`config.mk`:
```
export PLATFORM = ihp-sg13g2
export DESIGN_NAME = hazard_ctrl
export DESIGN_NICKNAME = d
export VERILOG_FILES = /design/src/rtl/hazard_ctrl.sv
export SDC_FILE = /design/constraint.sdc
export NUM_CORES = 1
export LEC_CHECK = 0
export ABC_AREA = 1
export BUFFER_PORTS_ARGS = -buffer_cell sg13g2_buf_2
export CORE_AREA = 17 17 80 83
export CTS_CLUSTER_DIAMETER = 150
export DETAILED_ROUTE_END_ITERATION = 8
export DIE_AREA = 0 0 97 100
export GPL_TIMING_DRIVEN = 0
export MAX_ROUTING_LAYER = Metal4
export PLACE_DENSITY = 0.63
export SYNTH_ARGS = -nofsm -noshare
export SYNTH_HDL_FRONTEND = slang
export SYNTH_SLANG_ARGS = --single-unit
```
`constraint.sdc`:
```
create_clock -name clk -period 2.5 [get_ports clk]
set_clock_uncertainty 0.15 [all_clocks]
set_input_delay 0.125 -clock clk [delete_from_list [all_inputs] [get_ports clk]]
set_output_delay 0.125 -clock clk [all_outputs]
set_load 0.02 [all_outputs]
```
`src/rtl/hazard_ctrl.sv`:
```
// rtl/hazard_ctrl.sv - pipeline hazard/stall controller with MDU busy FSM (optional HAZARD_PERF_CNT_EN stall counter)
`timescale 1ns/1ps
module hazard_ctrl #(
    parameter int MDU_LAT = 8
) (
    input  logic       clk,
    input  logic       rst,
    input  logic [4:0] if_id_rs1,
    input  logic [4:0] if_id_rs2,
    input  logic       if_id_use_rs1,
    input  logic       if_id_use_rs2,
    input  logic       if_id_is_branch,
    input  logic [4:0] id_ex_rd,
    input  logic       id_ex_reg_write,
    input  logic       id_ex_mem_read,
    input  logic [4:0] ex_mem_rd,
    input  logic       ex_mem_mem_read,
    input  logic       ex_mdu_start,
    input  logic       branch_taken,
    output logic       pc_write,
    output logic       if_id_write,
    output logic       id_ex_write,
    output logic       id_ex_bubble,
    output logic       ex_mem_bubble,
    output logic       if_id_flush,
    output logic       mdu_busy
`ifdef HAZARD_PERF_CNT_EN
    ,
    output logic [31:0] stall_cycles
`endif
);

    typedef enum logic {
        RUN      = 1'b0,
        MDU_BUSY = 1'b1
    } state_t;

    // The start cycle is one of the MDU_LAT cycles, and cnt==0 is itself a busy
    // cycle, so loading MDU_LAT-2 yields exactly MDU_LAT-1 busy cycles.
    localparam logic [4:0] CNT_INIT = 5'(MDU_LAT - 2);

    state_t     state;
    state_t     state_next;
    logic [4:0] cnt;
    logic [4:0] cnt_next;

    logic       ex_rd_nz;
    logic       mem_rd_nz;
    logic       ex_hit;
    logic       mem_hit;
    logic       load_use;
    logic       branch_hz;
    logic       mdu_stall;

    // FSM state and countdown register
    always_ff @(posedge clk or posedge rst) begin
        if (rst) begin
            state <= RUN;
            cnt   <= 5'd0;
        end else begin
            state <= state_next;
            cnt   <= cnt_next;
        end
    end

    // Next-state logic: start is only honoured in RUN
    always_comb begin
        state_next = state;
        cnt_next   = cnt;
        case (state)
            RUN: begin
                if (ex_mdu_start) begin
                    state_next = MDU_BUSY;
                    cnt_next   = CNT_INIT;
                end
            end
            MDU_BUSY: begin
                if (cnt == 5'd0) begin
                    state_next = RUN;
                end else begin
                    cnt_next = cnt - 5'd1;
                end
            end
            default: begin
                state_next = RUN;
                cnt_next   = 5'd0;
            end
        endcase
    end

    // Source/destination matching; x0 never creates a dependency
    always_comb begin
        ex_rd_nz  = (id_ex_rd != 5'd0);
        mem_rd_nz = (ex_mem_rd != 5'd0);
        ex_hit    = (if_id_use_rs1 && (if_id_rs1 == id_ex_rd)) ||
                    (if_id_use_rs2 && (if_id_rs2 == id_ex_rd));
        mem_hit   = (if_id_use_rs1 && (if_id_rs1 == ex_mem_rd)) ||
                    (if_id_use_rs2 && (if_id_rs2 == ex_mem_rd));
        load_use  = id_ex_mem_read && ex_rd_nz && ex_hit;
        branch_hz = if_id_is_branch &&
                    ((id_ex_reg_write && ex_rd_nz && ex_hit) ||
                     (ex_mem_mem_read && mem_rd_nz && mem_hit));
        mdu_stall = ((state == RUN) && ex_mdu_start) || (state == MDU_BUSY);
    end

    // Output priority: reset > MDU > data hazard > flush > normal
    always_comb begin
        pc_write      = 1'b1;
        if_id_write   = 1'b1;
        id_ex_write   = 1'b1;
        id_ex_bubble  = 1'b0;
        ex_mem_bubble = 1'b0;
        if_id_flush   = 1'b0;
        if (!rst) begin
            if (mdu_stall) begin
                pc_write      = 1'b0;
                if_id_write   = 1'b0;
                id_ex_write   = 1'b0;
                ex_mem_bubble = 1'b1;
            end else if (load_use || branch_hz) begin
                pc_write      = 1'b0;
                if_id_write   = 1'b0;
                id_ex_bubble  = 1'b1;
            end else begin
                if_id_flush   = branch_taken;
            end
        end
    end

    assign mdu_busy = (state == MDU_BUSY);

`ifdef HAZARD_PERF_CNT_EN
    // Count every cycle in which the front end is frozen
    always_ff @(posedge clk or posedge rst) begin
        if (rst) begin
            stall_cycles <= 32'd0;
        end else if (!pc_write) begin
            stall_cycles <= stall_cycles + 32'd1;
        end
    end
`endif

endmodule

```
==> out/metrics.csv, run 1 <==
metric,value,unit
outcome,finished clean,
worst_hold_path_type,input pin to asynchronous set/reset pin,
total_leakage_power,0.140,uW
cp_data_required_time,2230,ps
cts_setup_buffers,0,
cts_buffers,3,
place_hpwl,2700,um
yosysMostFrequentCell,nand2_1,
synth_top_area_cell,dfrbpq_1,
critical_path.max_stage_delay,110,ps
ys_warn_count,1,
vias,790,
synth_nets,146,
drv_fanout,0,
synthXorXnorAreaFrac,12.9,%
die_w,97,um
syn_area_per_cell,10.7,um^2
grt_pass1_wl,4970,um
yosysSeqAreaShare,23.7,%
crit_chain,"buf_2, inv_1, nand2_1, nand2_1, nor2_1, nand3_1, nand2_1, nand2_1, nand2_2, a21oi_1, buf_1, buf_2",
min_period,1210,ps
layout-drive-gt1-share,34.0,%
synth_comb_area_leader,simple AND/OR/NAND/NOR gates,
die_height,100,um
pwr_density_cell,262,mW/mm^2
layout.nets,188,
grt_max_degree,9,
drt_pass1_iterations,4,
setup_violations,0,
clk_latency,140,ps
p_int,276,uW
place.gp.congestion,0.626,
cp_max_fo,4,
synth-simple-area-share,42.2,%
cts_hold_buf,0,
ioPinCount,37,
synth.distinct_cells,19,
root_buffer,buf_2,
path_class,input pin to primary output,
synth_flop_cell,dfrbpq_1,
ff2ff_path_depth,6,
syn_to_final_growth,29.1,%
drv_slew,0,
hold_viol_final,0,
track_usage,6.58,%
drv_cap,0,
synthTopCellsByCount,"30 x nand2_1, 20 x nor2_1, 12 x inv_1",
r2r_slack,1490,ps
worstPathArrival,930,ps
wl_per_cell,19.4,um
dieArea,0.00970,mm^2
diodes,0,
pwr-share-comb,43.0,%
relSlewSlack,92.2,%
critPathLaunchType,input pin,
via_per_inst,5.06,
numPortBuffers,36,
htreeDepth,1,
cts.clk_slew.worst_paths,40,ps
cts_sinks,6,
synth_top_area_share,23.7,%
clk_path_buf_depth,2,
slowest_stage,nand3_1,
ir_drop,1150,uV
worst_pin_slew,196,ps
routed_wl,3030,um
setup_tns,0,ps
r2r-start,mdu_busy,
synthCells,116,
cts_resized,0,
place_area,0.00157,mm^2
rsz0062_at_grt,no,
ys_seq_elements,6,
core,0.00377,mm^2
ant_nets,0,
fmaxAchievable,0.829,GHz
first_iter_violations,32,
fin_area,0.00160,mm^2
synthTopCellsByArea,"dfrbpq_1 24%, nand2_1 18%, nor2_1 12%",
netlist_area,0.00124,mm^2
hold-worst-slack,53.6,ps
synth-compound-area-share,12.2,%
reg2reg_to,cnt[0],
grt_overflow,0,
synth.area.mux_share,0,%
switching_share,34.1,%
cts_tree,built,
drcViolationCount,0,
cp-end-kind,primary output,
num_rows,16,
start_util,32.8,%
finalCritPeriodShare,48.2,%
seqPwrFrac,46.0,%
tapcell.inserted,0,
p_sw,143,uW
grt_pass1_vias,870,
antenna_found_initial,0,
cpMostUsedCell,nand2_1,
power_frac_clock,11.0,%
-- worst max-delay path, delay by kind of cell --
kind	cells	cell delay [ps]
AOI/OAI and AO/OA	1	70
buffers and inverters	4	300
and+or+nand+nor	7	450
-- power groups by stage --
stage | combinational [uW] | sequential [uW] | clock [uW]
after floorplan | 119 | 196 | 0
after global placement | 174 | 194 | 0
after detailed placement | 180 | 194 | 0
after CTS | 181 | 193 | 46.4
after global routing | 199 | 196 | 53.0
final | 180 | 193 | 46.0
-- worst max path at each step --
stage,startpoint,endpoint,slack (ps),depth (start not counted)
6_report,ex_mem_rd[2],pc_write,1290,12
5_1_grt,ex_mem_rd[2],pc_write,1210,12
4_1_cts,ex_mem_rd[2],pc_write,1290,12
3_5_place_dp,ex_mem_rd[2],pc_write,1300,12
3_3_place_gp,id_ex_rd[3],pc_write,1330,12
2_1_floorplan,mdu_busy,pc_write,1330,4
-- layout by cell type (no fill, tap or decap) --
| cell type | synthesis | layout |
|---|---|---|
| a21o_1 | 1 | 1 |
| a21oi_1 | 6 | 6 |
| a21oi_2 | 2 | 2 |
| buf_1 | 1 | 2 |
| buf_2 | 0 | 39 |
| dfrbpq_1 | 6 | 6 |
| inv_1 | 12 | 12 |
| inv_2 | 4 | 4 |
| inv_4 | 1 | 1 |
| nand2_1 | 30 | 30 |
| nand2_2 | 3 | 3 |
| nand2b_1 | 1 | 1 |
| nand3_1 | 5 | 5 |
| nor2_1 | 20 | 20 |
| nor2_2 | 3 | 3 |
| nor2b_2 | 1 | 1 |
| nor3_1 | 3 | 3 |
| o21ai_1 | 6 | 6 |
| xnor2_1 | 3 | 3 |
| xor2_1 | 8 | 8 |
-- layer usage --
metal / global-route usage (%) / wire length [um] / vias to the layer above
Metal1: - / - / 440
Metal2: 13.0 / 1850 / 345
Metal3: 6.68 / 1150 / 5
Metal4: 0 / 27 / 0
Metal5: - / 0 / -
-- cells by family after synthesis --
group	count (synthesis)
and+or+nand+nor	66
buffers and inverters	18
xor gates and xnor gates	11
DFF	6
AOI/OAI and AO/OA	15
-- final cells by class --
class | count | area (um^2)
Buffer | 1 | 7.26
Clock buffer | 3 | 27.2
Fill cell | 265 | 2170
Inverter | 17 | 105
Multi-Input combinational cell | 92 | 833
Sequential cell | 6 | 294
Timing Repair Buffer | 37 | 334
-- state kept, by name, summed over array words and instances, names as in the netlist --
register / flops
cnt: 5
mdu_busy: 1
-- metrics by stage --
stage          worst slack (ps)  total power, uW  std cells  util, %
6_report                   1290              419        156     42.4
3_5_place_dp               1300              374        153     41.7
3_3_place_gp               1330              368        152     41.5
4_1_cts                    1290              420        156     42.4
5_1_grt                    1210              447        156     42.4
2_1_floorplan              1330              315        116        -
Power figures use the tool's default switching activity.
==> run 2: changes to the inputs <==
--- a/config.mk
+++ b/config.mk
@@ -5,7 +5,7 @@
 export SDC_FILE = /design/constraint.sdc
 export NUM_CORES = 1
 export LEC_CHECK = 0
-export ABC_AREA = 1
+export ABC_AREA = 0
 export BUFFER_PORTS_ARGS = -buffer_cell sg13g2_buf_2
 export CORE_AREA = 17 17 80 83
 export CTS_CLUSTER_DIAMETER = 150
@@ -13,7 +13,7 @@
 export DIE_AREA = 0 0 97 100
 export GPL_TIMING_DRIVEN = 0
 export MAX_ROUTING_LAYER = Metal4
-export PLACE_DENSITY = 0.63
+export PLACE_DENSITY = 0.59
 export SYNTH_ARGS = -nofsm -noshare
 export SYNTH_HDL_FRONTEND = slang
 export SYNTH_SLANG_ARGS = --single-unit
==> constraint.sdc (replaced) <==
create_clock -name clk -period 1.25 [get_ports clk]
set_clock_uncertainty 0.15 [all_clocks]
set_input_delay 0.0625 -clock clk [delete_from_list [all_inputs] [get_ports clk]]
set_output_delay 0.0625 -clock clk [all_outputs]
set_load 0.02 [all_outputs]
==> run 2 against run 1 <==
Synthesized area down 13%. Global-route usage decreased by 0.70 points. Register-to-register slack worse by 1300 ps. First-iteration DRC count decreased by 13%. Worst setup slack worse by 1200 ps. Die area did not move. Cell area is 9.5% lower. Via count down 22%. Clock power grew 95%. Non-clock buffer count is 1 lower. Routed wire length fell by 12%. Sequential power is 98% higher. Largest cell class unchanged. Largest power group unchanged.
==> out/metrics.csv, run 2 <==
metric,value,unit,change
synth.distinct_cells,22,,+3
synthCells,76,,-34%
drv_fanout,0,,unchanged
worstPathArrival,900,ps,-30 ps
grt_overflow,0,,unchanged
switching_share,30.2,%,-3.9 points
yosysSeqAreaShare,27.1,%,+3.4 points
r2r-start,cnt[0],,
synthTopCellsByArea,"dfrbpq_1 27%, xor2_1 21%, nor4_2 8.0%",,
total_leakage_power,0.150,uW,+6.7%
final_common_cell,buf_2,,
path_class,flop to primary output,,
grt_max_degree,9,,unchanged
ir_drop,1340,uV,+16%
wl_per_cell,23.3,um,+20%
clk_latency,150,ps,about the same
p_sw,222,uW,+55%
ys_warn_count,1,,unchanged
clk_path_buf_depth,2,,unchanged
drt_pass1_iterations,3,,-1
cp_max_fo,8,,+4
antenna_found_initial,0,,unchanged
synth_nets,106,,-27%
pwr_density_cell,507,mW/mm^2,+94%
num_rows,16,,unchanged
ant_nets,0,,unchanged
die_w,97,um,unchanged
track_usage,5.87,%,-0.70 points
cts.clk_slew.worst_paths,40,ps,about the same
htreeDepth,1,,unchanged
seqPwrFrac,52.0,%,+6.0 points
place.gp.congestion,0.716,,+14%
hold_viol_final,0,,unchanged
grt_pass1_vias,718,,-17%
grt_pass1_wl,4290,um,-14%
layout.nets,147,,-22%
dieArea,0.00970,mm^2,unchanged
drv_slew,0,,unchanged
synthTopCellsByCount,"16 x xor2_1, 6 x dfrbpq_1, 6 x nor3_1, 6 x o21ai_1, 5 x inv_1",,
tapcell.inserted,0,,unchanged
routed_wl,2670,um,-12%
cp_data_required_time,1040,ps,-1190 ps
synth_flop_cell,dfrbpq_1,,
final_cell_mix,"39 x buf_2, 16 x xor2_1, 6 x o21ai_1, 6 x dfrbpq_1",,
ff2ff_path_depth,4,,-2
worst_hold_path_type,input pin to flop,,
root_buffer,buf_2,,
drv_cap,0,,unchanged
syn_to_final_growth,33.7,%,
layout-drive-gt1-share,39.1,%,+5.2 points
totalPowerFinal,734,uW,+75%
first_iter_violations,28,,-13%
setup_violations,0,,unchanged
drcViolationCount,0,,unchanged
ioPinCount,37,,unchanged
fill_cells,258,,-2.6%
synth_top_area_cell,dfrbpq_1,,
relSlewSlack,93.1,%,+0.91 points
p_int,513,uW,+86%
regArea,294,um^2,unchanged
cts_buffers,3,,unchanged
finalCritPeriodShare,89.1,%,
largest_reg_flops,5,,unchanged
die_height,100,um,unchanged
cp-end-kind,primary output,,
netlist_area,0.00108,mm^2,-13%
cts_sinks,6,,unchanged
diodes,0,,unchanged
yosysMostFrequentCell,xor2_1,,
setup_tns,0,ps,unchanged
synth_top_area_share,27.1,%,+3.4 points
fmaxAchievable,0.897,GHz,
top_register,cnt,,
multi_input_area,766,um^2,-8.1%
outcome,finished clean,,
cts_tree,built,,
critPathLaunchType,flop,,
start_util,28.7,%,-4.1 points
core,0.00377,mm^2,unchanged
numPortBuffers,36,,unchanged
hold_path_depth,3,,
rsz0062_at_grt,no,,
vias,618,,-22%
place_hpwl,2300,um,-15%
via_per_inst,5.37,,+6.1%
min_period,1110,ps,
power_frac_clock,12.2,%,+1.2 points
worst_pin_slew,173,ps,-22.9 ps
syn_area_per_cell,14.3,um^2,+33%
crit_path_start,mdu_busy,,
pwr-share-comb,35.8,%,-7.2 points
ys_seq_elements,6,,unchanged
hold_start,ex_mdu_start,,
[run 2: changes by cell type in the layout (fill, tap and decap cells not counted), sizes merged, moves of 5 or more]
cell   previous run  this run
a21oi             8         3
inv              17         5
nand2            33         2
nor2             23         4
nor4              0         5
xor2              8        16
[run 2: routing by layer]
layer / up-vias / wire [um] / global-route usage (%)
Metal1: 345 / - / -
Metal2: 271 / 1300 / 9.75
Metal3: 2 / 1370 / 7.29
Metal4: 0 / 4 / 0
Metal5: - / 0 / -
[run 2: worst paths after layout]
check	end	slack (ps)
max	pc_write	140
min	mdu_busy	6
max reg2reg	cnt[0]	170
min reg2reg	cnt[3]	150
max in group asynchronous	cnt[4]	790
min in group asynchronous	cnt[0]	140
[run 2: worst max-delay path: stages, from the launching register on]
cell	delay, ps
dfrbpq_1	250
nor2_2	140
nor2_1	90
nor3_2	110
buf_1	80
buf_2	90
[run 2: repair_timing]
| item | 4_1_cts | 5_1_grt |
|---|---|---|
| hold buffers | 0 | 0 |
| resized for setup | 0 | 1 |
| setup buffers | 0 | 0 |
| endpoints found under the setup margin | 0 | 2 |
[run 2: cell families after synthesis]
kind of cell           count (synthesis)  synth area share, %
AO/OA/AOI/OAI                         13                 11.7
XOR/XNOR                              20                 26.8
buffers and inverters                  6                 3.18
flip-flops                             6                 27.1
AND/OR/NAND/NOR                       31                 31.2
[run 2: area by class of cell]
type / instances / area share (%)
timing repair buffer: 36 / 22.6
buffer: 1 / 0.501
clock buffer: 3 / 1.88
multi-input combinational: 64 / 52.9
sequential: 6 / 20.3
inverter: 5 / 1.88
[run 2: metrics by stage]
stage	instance area, um^2	worst slack (ps)	std cells	hold slack [ps]	util (%)
floorplan	1090	117	76	52.0	-
global placement	1420	144	112	139	37.5
detailed placement	1420	137	112	139	37.5
CTS	1440	40.9	115	37.1	38.3
global route	1450	7.86	115	17.9	38.4
finish	1450	136	115	6.17	38.4
[run 2: power groups by stage]
| stage | Clock [uW] | Sequential (uW) | Combinational [uW] |
|---|---|---|---|
| global route | 104 | 389 | 291 |
| finish | 89.8 | 382 | 263 |
| CTS | 91.6 | 380 | 262 |
| detailed placement | 0 | 382 | 258 |
| floorplan | 0 | 380 | 161 |
| global placement | 0 | 382 | 255 |
==> run 3: changes to the inputs <==
==> constraint.sdc (replaced) <==
create_clock -name clk -period 1.1 [get_ports clk]
set_clock_uncertainty 0.15 [all_clocks]
set_input_delay 0.055 -clock clk [delete_from_list [all_inputs] [get_ports clk]]
set_output_delay 0.055 -clock clk [all_outputs]
set_load 0.02 [all_outputs]
==> run 3 against run 2 <==
Cell area up 21%. Worst hold slack gained 71 ps. Worst setup slack got worse by 120 ps. Die area did not move. Non-clock buffer count rose by 3. Critical path type is now input pin to primary output. Sequential share of layout area shrank 3.5 points.
==> out/metrics.csv, run 3 (synthesis gave the netlist of run 2 again) <==
metric,value,unit,change
htreeDepth,1,,unchanged
drcViolationCount,0,,unchanged
hold_start,ex_mdu_start,,
vias,676,,+9.4%
diodes,0,,unchanged
tapcell.inserted,0,,unchanged
drt_pass1_iterations,4,,+1
wl_metal2,1530,um,+18%
hold_viol_final,0,,unchanged
cts_buffers,3,,unchanged
outcome,finished clean,,
fin_area,0.00175,mm^2,+21%
drv_cap,0,,unchanged
dpl_worst_slack,4.79,ps,-132 ps
crit_buf_inv,3,,+1
cpLargestDelayFamily,simple AND/OR/NAND/NOR gates,,
clk_path_buf_depth,2,,unchanged
place.gp.congestion,0.707,,-1.3%
critPathLaunchType,input pin,,
numPortBuffers,36,,unchanged
ioPinCount,37,,unchanged
hold_end,cnt[4],,
r2r-start,cnt[0],,
antenna_found_initial,0,,unchanged
wl_metal4,91,um,+2200%
final_common_cell,buf_2,,
core,0.00377,mm^2,unchanged
fill_cells,235,,-8.9%
reg2reg_to,cnt[1],,
worstPathArrival,880,ps,-20 ps
die_height,100,um,unchanged
r2r_slack,90,ps,-80 ps
root_buffer,buf_2,,
drv_slew,0,,unchanged
crit_chain,"buf_2, xor2_1, nor4_2, a22oi_1, or2_1, buf_1, a21oi_2, buf_8",,
slowest_stage,nor4_2,,
routed_wl,3050,um,+14%
worst_hold_path_type,input pin to flop,,
rsz0062_at_grt,yes,,
critical_path.max_stage_delay,140,ps,-110 ps
wl_metal3,1430,um,+4.7%
fmaxAchievable,0.923,GHz,
drv_fanout,0,,unchanged
final_cell_mix,"27 x buf_2, 16 x xor2_1, 9 x buf_8",,
cts_tree,built,,
cp-end-kind,primary output,,
largest_reg_flops,5,,unchanged
grt_overflow,0,,unchanged
worst_slack,16.6,ps,-119 ps
cp_data_required_time,890,ps,-150 ps
pwr_density_cell,511,mW/mm^2,+0.72%
cts_hold_buf,0,,unchanged
finalCoreUtilization,46.4,%,+8.0 points
setup_violations,0,,unchanged
path_class,input pin to primary output,,
syn_to_final_growth,61.6,%,
die_w,97,um,unchanged
ant_nets,0,,unchanged
track_usage,5.87,%,unchanged
min_period,1080,ps,
dieArea,0.00970,mm^2,unchanged
grt_pass1_vias,731,,+1.8%
layout.nets,150,,+2.0%
start_util,28.7,%,unchanged
grt_max_degree,9,,unchanged
via_per_inst,5.73,,+6.6%
clk_latency,140,ps,about the same
hold_path_depth,3,,unchanged
top_register,cnt,,
cts_sinks,6,,unchanged
ff2ff_path_depth,4,,unchanged
cp_max_fo,2,,-6
totalPowerFinal,894,uW,+22%
cts.clk_slew.worst_paths,40,ps,about the same
layout-drive-gt1-share,43.2,%,+4.1 points
finalCritPeriodShare,98.5,%,
num_rows,16,,unchanged
relSlewSlack,92.6,%,-0.50 points
ir_drop,1990,uV,+49%
place_hpwl,2330,um,+1.1%
wl_per_cell,25.9,um,+11%
first_iter_violations,65,,+130%
place_area,0.00142,mm^2,+0.26%
grt_pass1_wl,4260,um,-0.68%
total_leakage_power,0.139,uW,-7.0%
worst_pin_slew,186,ps,+12.6 ps
-- run 3: worst max path at each step --
stage,startpoint,end,cells past startpoint
after detailed placement,ex_mem_rd[3],pc_write,8
after global placement,ex_mem_rd[3],pc_write,8
after global routing,if_id_rs1[3],id_ex_bubble,8
after CTS,ex_mem_rd[3],id_ex_bubble,7
final,if_id_rs1[3],id_ex_bubble,8
after floorplan,mdu_busy,pc_write,4
-- run 3: stage by stage --
step           instances  setup TNS [ps]  hold slack [ps]
3_5_place_dp         112               0              140
6_report             118               0             77.4
5_1_grt              118            -121             66.5
2_1_floorplan         76               0             6.58
4_1_cts              117               0             55.5
3_3_place_gp         112          -0.514              140
-- run 3: timing repair --
| action | CTS | global route |
|---|---|---|
| setup buffers | 2 | 1 |
| pin swaps | 1 | 19 |
| endpoints found under the hold margin | 0 | 0 |
| setup endpoints to repair | 2 | 5 |
| gates resized for setup | 2 | 19 |
| gates cloned | 0 | 0 |
-- run 3: layer usage --
layer | up-vias | share of wire, % | track usage [%]
Metal1 | 351 | - | -
Metal2 | 309 | 50 | 10.2
Metal3 | 16 | 47 | 6.99
Metal4 | 0 | 3.0 | 0
Metal5 | - | 0 | -
-- run 3: layout make-up --
cell class / instances / area (um^2) / share of cell area (%)
multi-input cells: 64 / 807 / 46.1
repair buffers: 39 / 588 / 33.6
flip-flops and latches: 6 / 294 / 16.8
clock buffers: 3 / 27.2 / 1.55
inverters: 5 / 27.2 / 1.55
plain buffers: 1 / 7.26 / 0.415
-- run 3: power breakdown --
part	total, uW	switching (uW)	internal, uW
combinational	351	170	181
clock	103	49.8	53.5
sequential	440	48.3	392
-- run 3: tightest hold or removal path, stage by stage --
cell and delay [ps]:
buf_2 70, nor2b_1 100, nor3_1 80
